**config.mk**
```make
export PLATFORM = asap7
export DESIGN_NAME = dual_core_mem_arbiter
export DESIGN_NICKNAME = d
export VERILOG_FILES = /design/src/rtl/dual_core_mem_arbiter.sv
export SDC_FILE = /design/constraint.sdc
export NUM_CORES = 1
export LEC_CHECK = 0
export BUFFER_PORTS_ARGS = -buffer_cell BUFx3_ASAP7_75t_R
export CAP_MARGIN = 20
export CELL_PAD_IN_SITES_DETAIL_PLACEMENT = 0
export CELL_PAD_IN_SITES_GLOBAL_PLACEMENT = 1
export CORE_MARGIN = 2
export CORE_UTILIZATION = 39
export CORNER = WC
export DETAILED_ROUTE_END_ITERATION = 10
export GPL_ROUTABILITY_DRIVEN = 0
export PLACE_DENSITY_LB_ADDON = 0.12
export SETUP_SLACK_MARGIN = 50.0
export SLEW_MARGIN = 5
export SYNTH_ARGS = -nofsm -noshare
export SYNTH_HDL_FRONTEND = slang
export SYNTH_SLANG_ARGS = --single-unit
export TNS_END_PERCENT = 100
```
**constraint.sdc**
```tcl
# times in ps, capacitances in fF
create_clock -name clk -period 510 [get_ports clk]
set_input_delay 51 -clock clk [delete_from_list [all_inputs] [get_ports clk]]
set_output_delay 51 -clock clk [all_outputs]
set_load 2 [all_outputs]
```
**src/rtl/dual_core_mem_arbiter.sv**
```systemverilog
// Round-robin arbiter that lets two mips cores share one memory bus.
// A granted request is latched, strobed for ACCESS_CYCLES cycles, then acknowledged with a one-cycle ready pulse.
module dual_core_mem_arbiter #(
  parameter int unsigned ADDR_WIDTH    = 16,
  parameter int unsigned DATA_WIDTH    = 8,
  parameter int unsigned ACCESS_CYCLES = 1
) (
  input  logic                  clk,
  input  logic                  reset,
  input  logic                  c0_memread,
  input  logic                  c0_memwrite,
  input  logic [ADDR_WIDTH-1:0] c0_addr,
  input  logic [DATA_WIDTH-1:0] c0_writedata,
  output logic [DATA_WIDTH-1:0] c0_memdata,
  output logic                  c0_ready,
  input  logic                  c1_memread,
  input  logic                  c1_memwrite,
  input  logic [ADDR_WIDTH-1:0] c1_addr,
  input  logic [DATA_WIDTH-1:0] c1_writedata,
  output logic [DATA_WIDTH-1:0] c1_memdata,
  output logic                  c1_ready,
  output logic                  bus_memread,
  output logic                  bus_memwrite,
  output logic [ADDR_WIDTH-1:0] bus_addr,
  output logic [DATA_WIDTH-1:0] bus_writedata,
  input  logic [DATA_WIDTH-1:0] bus_memdata,
  output logic                  bus_owner
);

  localparam int unsigned CntWidth = 4;
  localparam logic [CntWidth-1:0] CntLoad = CntWidth'(ACCESS_CYCLES - 1);

  if (ACCESS_CYCLES < 1 || ACCESS_CYCLES > 15) begin : g_bad_access_cycles
    $error("ACCESS_CYCLES must be in 1..15");
  end

  typedef enum logic [1:0] {StIdle, StBusy, StDone} state_e;

  state_e                state_q;
  logic [CntWidth-1:0]   cnt_q;
  logic                  last_grant_q;

  logic                  c0_req;
  logic                  c1_req;
  logic                  grant_valid;
  logic                  grant_core;
  logic                  sel_read;
  logic                  sel_write;
  logic [ADDR_WIDTH-1:0] sel_addr;
  logic [DATA_WIDTH-1:0] sel_wdata;

  assign c0_req = c0_memread | c0_memwrite;
  assign c1_req = c1_memread | c1_memwrite;

  // On a tie the core that did not win last time goes next.
  always_comb begin
    grant_valid = c0_req | c1_req;
    grant_core  = 1'b0;
    if (c0_req && c1_req) begin
      grant_core = ~last_grant_q;
    end else if (c1_req) begin
      grant_core = 1'b1;
    end
  end

  // Write takes precedence when a core raises both strobes.
  always_comb begin
    sel_write = grant_core ? c1_memwrite : c0_memwrite;
    sel_read  = (grant_core ? c1_memread : c0_memread) & ~sel_write;
    sel_addr  = grant_core ? c1_addr : c0_addr;
    sel_wdata = grant_core ? c1_writedata : c0_writedata;
  end

  always_ff @(posedge clk or posedge reset) begin
    if (reset) begin
      state_q       <= StIdle;
      cnt_q         <= '0;
      last_grant_q  <= 1'b1;
      bus_owner     <= 1'b0;
      bus_memread   <= 1'b0;
      bus_memwrite  <= 1'b0;
      bus_addr      <= '0;
      bus_writedata <= '0;
      c0_memdata    <= '0;
      c1_memdata    <= '0;
      c0_ready      <= 1'b0;
      c1_ready      <= 1'b0;
    end else begin
      unique case (state_q)
        StIdle: begin
          if (grant_valid) begin
            bus_memread   <= sel_read;
            bus_memwrite  <= sel_write;
            bus_addr      <= sel_addr;
            bus_writedata <= sel_wdata;
            bus_owner     <= grant_core;
            last_grant_q  <= grant_core;
            cnt_q         <= CntLoad;
            state_q       <= StBusy;
          end
        end
        StBusy: begin
          if (cnt_q == '0) begin
            if (bus_memread) begin
              if (bus_owner) begin
                c1_memdata <= bus_memdata;
              end else begin
                c0_memdata <= bus_memdata;
              end
            end
            bus_memread  <= 1'b0;
            bus_memwrite <= 1'b0;
            c0_ready     <= ~bus_owner;
            c1_ready     <= bus_owner;
            state_q      <= StDone;
          end else begin
            cnt_q <= cnt_q - 1'b1;
          end
        end
        StDone: begin
          c0_ready <= 1'b0;
          c1_ready <= 1'b0;
          state_q  <= StIdle;
        end
        default: begin
          state_q <= StIdle;
        end
      endcase
    end
  end

endmodule

```
==> results of run 1 <==
## flip-flops by register name (all words and copies together) (netlist names)
name / count
bus_addr: 16
bus_writedata: 8
c0_memdata: 8
c1_memdata: 8
cnt_q: 4
state_q: 2
bus_memread: 1
bus_memwrite: 1
bus_owner: 1
c0_ready: 1
c1_ready: 1
last_grant_q: 1
## layout make-up
class	instances	area (µm²)
clock buffers	7	0.6415
clock inverters	1	0.07290
fillers	527	42.79
inverters	54	2.391
multi-input cells	146	15.02
flip-flops and latches	52	19.71
well taps	72	2.100
tie cells	52	2.274
repair buffers	121	10.53
## final timing paths
| kind | start | depth (start not counted) | end |
|---|---|---|---|
| setup reg to reg | state_q[1]$_DFFE_PP0P_ | 4 | c1_memdata[1]$_DFFE_PP0P_ |
| hold reg to reg | cnt_q[2]$_DFFE_PP0P_ | 1 | cnt_q[2]$_DFFE_PP0P_ |
| min in group asynchronous | reset | 3 | bus_addr[8]$_DFFE_PP0P_ |
| setup / recovery | state_q[1]$_DFFE_PP0P_ | 4 | c1_memdata[1]$_DFFE_PP0P_ |
| hold / removal | bus_memdata[2] | 3 | c0_memdata[2]$_DFFE_PP0P_ |
| max in group asynchronous | reset | 4 | bus_addr[0]$_DFFE_PP0P_ |
## layer usage
| metal | share of wire [%] | GRT usage, % | wire length (µm) | vias to the layer above |
|---|---|---|---|---|
| M3 | 44 | 11.06 | 416 | 196 |
| M7 | 0 | 0 | 0 | - |
| M4 | 14 | 4.204 | 131 | 67 |
| M1 | - | - | - | 1140 |
| M2 | 35 | 11.75 | 334 | 1500 |
| M6 | 0 | 0 | 0 | 0 |
| M5 | 7.0 | 2.599 | 66 | 0 |
## cells by family after synthesis
group | after synthesis | share of synthesized area, %
other cells | 1 | 0.1148
simple gates | 62 | 14.69
compound gates | 84 | 24.71
flops | 52 | 51.72
buf+inv | 66 | 8.761
## through the flow
stage | instances | utilization (%) | hold slack (ps) | area (µm²) | worst slack (ps)
final | 505 | 55.20 | 9.262 | 52.74 | 86.69
after global routing | 505 | 55.20 | 0.6945 | 52.74 | 70.14
after CTS | 505 | 55.20 | 5.271 | 52.74 | 86.94
after detailed placement | 488 | 53.77 | 91.19 | 51.37 | 99.04
after global placement | 488 | 53.77 | 90.89 | 51.37 | 103.0
after floorplan | 316 | - | 65.85 | 40.34 | 138.7
## cells in the mapped netlist
library cell,number
OA211x2,2
OR3x2,1
AO21x1,29
BUFx2,10
DFFASRHQNx1,52
BUFx3,1
OR4x1,1
OR2x2,9
AND3x1,2
OA21x2,20
OAI22x1,1
OR5x1,1
AND2x2,27
INVx1,53
AND4x1,1
NAND2x1,11
OAI21x1,4
OR3x1,5
INVx2,1
NAND3x1,1
TIEHIx1,1
OA22x2,25
NOR2x1,2
BUFx6f,1
AND5x1,1
AOI21x1,3
## power groups by stage
stage	logic [µW]	registers (µW)	clock network, µW
finish	305	183	45.7
global route	324	186	49.8
CTS	310	184	47.7
detailed placement	308	187	0
global placement	307	187	0
floorplan	212	184	0
## worst max-delay path: stages (launching register included)
cell and delay, ps:
DFFASRHQNx1 134, INVx1 36, OR5x1 149, NAND2x1 40, OA21x2 38
==> reports/metrics.cfg, run 1 <==
[route]
wl_per_cell_um=1.877
wl_um=948
drt_iter0_markers=52
vias_per_cell=5.749
ant_nets=0
first_pass_iters=2
vias=2903
drc=0

[pwr]
total_power_uw=534.2
switching_share_pct=35.16
p_int_uw=345.9
combPwrFrac_pct=57.2
p_leak_uw=0.5133
p_seq_share_pct=34.3
power.switching_uw=187.8
powerDensity_nw_per_um2=10130
clkPwrFrac_pct=8.6
irDropWorstVdd_uv=2826

[sta]
fmaxAchievable_mhz=2362
grt_setup_unrepaired=false
skew_ps=8.652
slew_headroom_pct=34.94
fin_crit_ps=423.3
fin_setup_tns_ps=0
tightest_slew_ps=208.2
fin_crit_sh_pct=83.00
slew_violations=0
finalHoldViolCount=0
setup_viol=0

[clock_network]
cts_buffers=5
clk_latency_ps=86
hold_buffers=9
cts_setup_buffers=0
cts_tree=done
clockBufferDepth=2
clock-sinks=52
ctsResizeCount=0
clkTransAtPathRegs_ps=72
clockRootBuffer=BUFx2
htree_levels=2

[setup_path]
cp-end-kind=flop
r2r_slack_ps=87
worstSetupPathType=flop to flop
cp.arrival_ps=485
worstSetupStartpointType=flop
required_ps=572
cp_max_fo=16

[finish]
syn_to_final_growth_pct=38.37
drive_gt1_share_pct=49.65
final_common_cell=BUFx3
nNetsFinal=494
diodes=0
mostFrequentLayoutCells=BUFx3, INVx1, DFFASRHQNx1, TIEHIx1, AO21x1

[synthesis]
ys_seq_elements=52
synth.avg_cell_area_um2=0.1438
synth.top_cell.area_share_pct=51.72
netlist-cell-type-count=26
synth-warning-count=1
ys_seq_area_share_pct=51.72
yosysTopAreaCell=DFFASRHQNx1
synth_area_leaders=DFFASRHQNx1, OA22x2, AO21x1, AND2x2, INVx1
syn_area_um2=38.11
synth_cells=265

[flow_run]
cap_viol_max_count=0

[placed_design]
hpwl_um=755.8
io_buffer_count=106

[floorplan]
die_h_um=13.89
start_util_pct=39.90
die-area_um2=192.8
placementRows=36
core_um2=95.53
num_io_pins=107
die_x_um=13.89

[global_routing]
grt_overflow=0
grt_pass1_wl_um=1499
grt_pass1_vias=2874
grt.total_usage_pct=5.976
grt_max_degree=28

[hold_path]
hold_path.class=primary input to flop

[outcome]
outcome=completed

Note: power is estimated with default switching activity, not from simulation.
==> run 2, diff against run 1 <==
Settings changed: ABC_AREA set to 1, CORE_UTILIZATION 39 to 37.
Clock period 510 ps to 340 ps, I/O delays scaled along.
==> reports/metrics.cfg, run 2 <==
[global_routing]
grt_max_degree=17
grt_pass1_vias=4030
grt.total_usage_pct=6.943
grt_overflow=0
grt_pass1_wl_um=1941

[floorplan]
die_h_um=14.61
core_um2=108.0
placementRows=38
num_io_pins=107
die_x_um=14.61
start_util_pct=38.57
die-area_um2=213.5

[clock_network]
cts_buffers=5
clock-sinks=52
htree_levels=2
clockRootBuffer=BUFx2
cts_tree=done
clk_latency_ps=90
clkTransAtPathRegs_ps=75
clockBufferDepth=2

[synthesis]
synth_area_leaders=DFFASRHQNx1, OAI21x1, AOI22x1, AOI21x1, NAND2x1
ys_seq_elements=52
async_flop_share_pct=100.0
ys_seq_area_share_pct=47.31
synth-warning-count=1
netlist-cell-type-count=26
synth.avg_cell_area_um2=0.1488
syn_area_um2=41.67
synth_cells=280
synth.top_cell.area_share_pct=47.31
ys_top_cells_by_count=INVx1, DFFASRHQNx1, OAI21x1
yosysTopAreaCell=DFFASRHQNx1
synth_ff_type=DFFASRHQNx1
synth.most_common_cell=INVx1

[placed_design]
io_buffer_count=106
hpwl_um=823.2
post-place-ws_ps=-9.065
placed_area_um2=57.78

[route]
drc=0
first_pass_iters=2
wl_per_cell_um=1.652
wl_m3_um=607
m4WireLength_um=107
drt_iter0_markers=75
ant_nets=0
vias_per_cell=5.427
wl_m2_um=426
vias=3978
wl_um=1211

[hold_path]
min_from=c1_memread
hold_path.class=primary input to flop

[sta]
slew_violations=0
fin_crit_ps=344.6
slew_headroom_pct=66.03
fin_crit_sh_pct=101.4
skew_ps=9.739
fmaxAchievable_mhz=2902
finalHoldViolCount=0
fin_ws_ps=-4.643
setup_viol=13
fin_setup_tns_ps=-22.31
tightest_slew_ps=108.7
grt_setup_unrepaired=true

[pwr]
p_leak_uw=0.8386
power.switching_uw=463.4
clkPwrFrac_pct=6.1
p_int_uw=702.7
switching_share_pct=39.71
p_seq_share_pct=24.8
irDropWorstVdd_uv=6292
total_power_uw=1167
powerDensity_nw_per_um2=15110
combPwrFrac_pct=69.1

[setup_path]
cp_slowest_cell=DFFASRHQNx1
worstSetupStartpointType=flop
timing.rr.start=cnt_q[1]$_DFFE_PP0P_
cp_common_cell=BUFx6f
cpPeakStageDelay_ps=124
worstSetupPathType=flop to flop
critPathLaunch=cnt_q[1]$_DFFE_PP0P_
path_cells=NAND2x2 > BUFx6f > NOR2x2 > AND3x4 > BUFx6f > OAI21x1 > AND2x2
required_ps=405
cp_max_fo=4
cp-end-kind=flop
cp.arrival_ps=410

[finish]
top_register=bus_addr
syn_to_final_growth_pct=85.37
diodes=0
largest_reg_flops=16
final_common_cell=BUFx2
stdcell_area_um2=77.24
mostFrequentLayoutCells=BUFx2, BUFx3, DFFASRHQNx1, TIEHIx1, INVx1
nNetsFinal=718
final_core_utilization_pct=71.50
drive_gt1_share_pct=62.10

[flow_run]
cap_viol_max_count=0

[outcome]
failed_checks=setup timing
outcome=complete, but fails checks

run 2: worst max-delay path: cells and delay by family (launching register included):
family	cells	cell delay, ps
flip-flops	1	124
AND/OR/NAND/NOR	4	118
buffers and inverters	2	62
AO/OA/AOI/OAI	1	17
run 2: logic make-up after synthesis:
| family | after synthesis | share of synthesized area, % |
|---|---|---|
| AO/OA/AOI/OAI | 99 | 28.76 |
| XOR/XNOR | 1 | 0.3849 |
| buffers and inverters | 80 | 11.06 |
| flip-flops | 52 | 47.31 |
| other | 1 | 0.1050 |
| AND/OR/NAND/NOR | 47 | 12.39 |
run 2: metal layers:
metal	vias to the layer above	share of wire [%]	GRT usage [%]
M1	1584	-	-
M2	2130	35	13.85
M3	195	50	14.48
M4	69	8.8	2.980
M5	0	5.8	2.481
M6	0	0	0
M7	-	0	0
run 2: metrics by stage:
stage,instances,hold WS [ps]
2_1_floorplan,331,40.54
3_3_place_gp,526,58.92
3_5_place_dp,526,60.07
4_1_cts,709,4.607
5_1_grt,733,2.193
6_report,733,8.793
run 2: worst paths after layout:
check / slack [ps] / cells after the start / end
setup / recovery: -5 / 7 / bus_memwrite$_DFFE_PP0P_
hold / removal: 9 / 5 / bus_memread$_DFFE_PP0P_
setup reg to reg: -5 / 7 / bus_memwrite$_DFFE_PP0P_
hold reg to reg: 79 / 1 / bus_writedata[0]$_DFFE_PP0P_
max in group asynchronous: 227 / 6 / c0_memdata[1]$_DFFE_PP0P_
min in group asynchronous: 12 / 5 / last_grant_q$_DFFE_PP1P_
run 2: area by class of cell:
type | instances | area (µm²)
sequential | 52 | 19.71
clock buffer | 6 | 0.5686
tie | 52 | 2.274
clock inverter | 2 | 0.1604
multi-input combinational | 147 | 18.91
fill | 550 | 30.79
tap | 76 | 2.216
inverter | 65 | 3.310
timing repair buffer | 333 | 30.09
run 2: power by group through the flow:
| stage | combinational, µW | clock, µW | sequential, µW |
|---|---|---|---|
| floorplan | 416 | 0 | 292 |
| global placement | 559 | 0 | 295 |
| detailed placement | 563 | 0 | 297 |
| CTS | 743 | 72.7 | 290 |
| global route | 848 | 76.9 | 294 |
| finish | 806 | 71.3 | 290 |
run 2: repair_timing:
action | 4_1_cts | 5_1_grt
hold buffers | 118 | 0
gates cloned | 6 | 0
setup buffers | 51 | 24
pin swaps | 16 | 13
hold endpoints to repair | 51 | 0
endpoints found under the setup margin | 95 | 97
resized for setup | 66 | 24
==> run 3, diff against run 2 <==
Settings changed: CELL_PAD_IN_SITES_DETAIL_PLACEMENT 0 to 1.
==> reports/metrics.cfg, run 3 (synthesized netlist as in run 2, its figures left out) <==
[global_routing]
grt_pass1_wl_um=2369
grt_max_degree=26
grt_pass1_vias=4303
grt_overflow=0
grt.total_usage_pct=8.736

[sta]
fin_crit_ps=360.6
slew_headroom_pct=64.02
finalHoldViolCount=0
setup_viol=37
fmaxAchievable_mhz=2773
slew_violations=0
skew_ps=12.49
fin_setup_tns_ps=-402.6
tightest_slew_ps=115.1
grt_setup_unrepaired=true
fin_ws_ps=-20.59
fin_crit_sh_pct=106.1
holdWs_ps=6.079

[route]
wl_um=1852
first_pass_iters=4
vias_per_cell=6.080
drt_iter0_markers=49
wl_per_cell_um=2.483
vias=4536
ant_nets=0
drc=0

[setup_path]
worstSetupPathType=flop to flop
r2r_cells=7
cp-end-kind=flop
timing.rr.start=cnt_q[2]$_DFFE_PP0P_
cp_slowest_cell=DFFASRHQNx1
r2r-end=c1_memdata[2]$_DFFE_PP0P_
required_ps=400
critPathLaunch=cnt_q[2]$_DFFE_PP0P_
cp.arrival_ps=420
crit_end=c1_memdata[2]$_DFFE_PP0P_
cpPeakStageDelay_ps=123
r2r_slack_ps=-21
worstSetupStartpointType=flop
cp_max_fo=6
path_cells=INVx2 > BUFx6f > NOR3x2 > NAND3x2 > BUFx6f > OAI21x1 > OAI21x1

[placed_design]
hpwl_um=863.8
dp_cells=526
io_buffer_count=106

[clock_network]
cts_tree=done
clk_latency_ps=92
htree_levels=2
clockBufferDepth=2
clkTransAtPathRegs_ps=81
cts_buffers=5
clock-sinks=52
clockRootBuffer=BUFx2

[floorplan]
die_x_um=14.61
core_um2=108.0
start_util_pct=38.57
die_h_um=14.61
die-area_um2=213.5
placementRows=38
num_io_pins=107

[outcome]
outcome=complete, but fails checks
failed_checks=setup timing

[flow_run]
cap_viol_max_count=0

[finish]
top_register=bus_addr
nNetsFinal=731
n_fill_cell=896
final-instance-count-excl-fill=746
mostFrequentLayoutCells=BUFx2, BUFx3, DFFASRHQNx1, TIEHIx1, INVx1
diodes=0
largest_reg_flops=16
regArea_um2=19.71
final_common_cell=BUFx2
drive_gt1_share_pct=62.09
syn_to_final_growth_pct=85.34
multi_input_area_um2=18.84

[pwr]
p_leak_uw=0.8257
irDropWorstVdd_uv=6131
powerDensity_nw_per_um2=15630

[hold_path]
hold_path.class=primary input to flop
min_from=c0_addr[6]

[run 3: changes by cell type in the layout (fill, tap and decap cells not counted), moves of 2 or more]
cell     change
BUFx2       +13
INVx1        +2
BUFx6f      -15
INVx3        -2
NAND2x1      +3
NAND2x2      -3
BUFx3       +17
[run 3: worst min-delay path by stage]
stage	endpoint	slack, ps	cells past startpoint
floorplan	bus_addr[2]$_DFFE_PP0P_	41	2
global placement	cnt_q[2]$_DFFE_PP0P_	59	2
detailed placement	cnt_q[2]$_DFFE_PP0P_	60	2
CTS	bus_memread$_DFFE_PP0P_	-6	4
global route	bus_addr[6]$_DFFE_PP0P_	2	5
finish	bus_addr[6]$_DFFE_PP0P_	6	5
[run 3: power by group]
part           internal [µW]  switching, µW
clock network           24.1           47.0
registers                250           44.3
logic                    429            412
[run 3: cell type report]
class	instances	share of cell area, %
Multi-Input combinational cell	148	24.39
Tie cell	52	2.945
Timing Repair Buffer	345	39.15
Tap cell	76	2.870
Sequential cell	52	25.52
Inverter	65	4.229
Clock buffer	8	0.8873
[run 3: repair_timing]
action                                  4_1_cts  5_1_grt
endpoints found under the setup margin       86       97
pin swaps                                    18       17
setup buffers                                43       45
hold buffers                                117        1
gates cloned                                  6        0
resized for setup                            51       20
endpoints found under the hold margin        51        1
[run 3: stage by stage]
stage	cell area, µm²	util (%)	setup slack, ps	power [µW]
floorplan	45.91	-	-0.5448	708.4
global placement	57.78	53.48	-4.932	854.4
detailed placement	57.78	53.48	-10.29	861.9
CTS	73.21	67.76	-8.893	1087
global route	77.23	71.48	-28.09	1247
finish	77.23	71.48	-20.59	1207
[run 3: metal layers]
| metal | up-vias | GRT usage [%] | wire length, µm |
|---|---|---|---|
| M4 | 80 | 3.073 | 172 |
| M5 | 0 | 3.257 | 113 |
| M3 | 349 | 19.99 | 1006 |
| M7 | - | 0 | 0 |
| M2 | 2494 | 15.81 | 560 |
| M1 | 1613 | - | - |
| M6 | 0 | 0 | 0 |
[run 3: worst max-delay path, delay by kind of cell (launching register included)]
kind,cells,cell delay [ps]
flip-flops,1,123
buffers and inverters,3,108
AND/OR/NAND/NOR,2,61
AO/OA/AOI/OAI,2,35
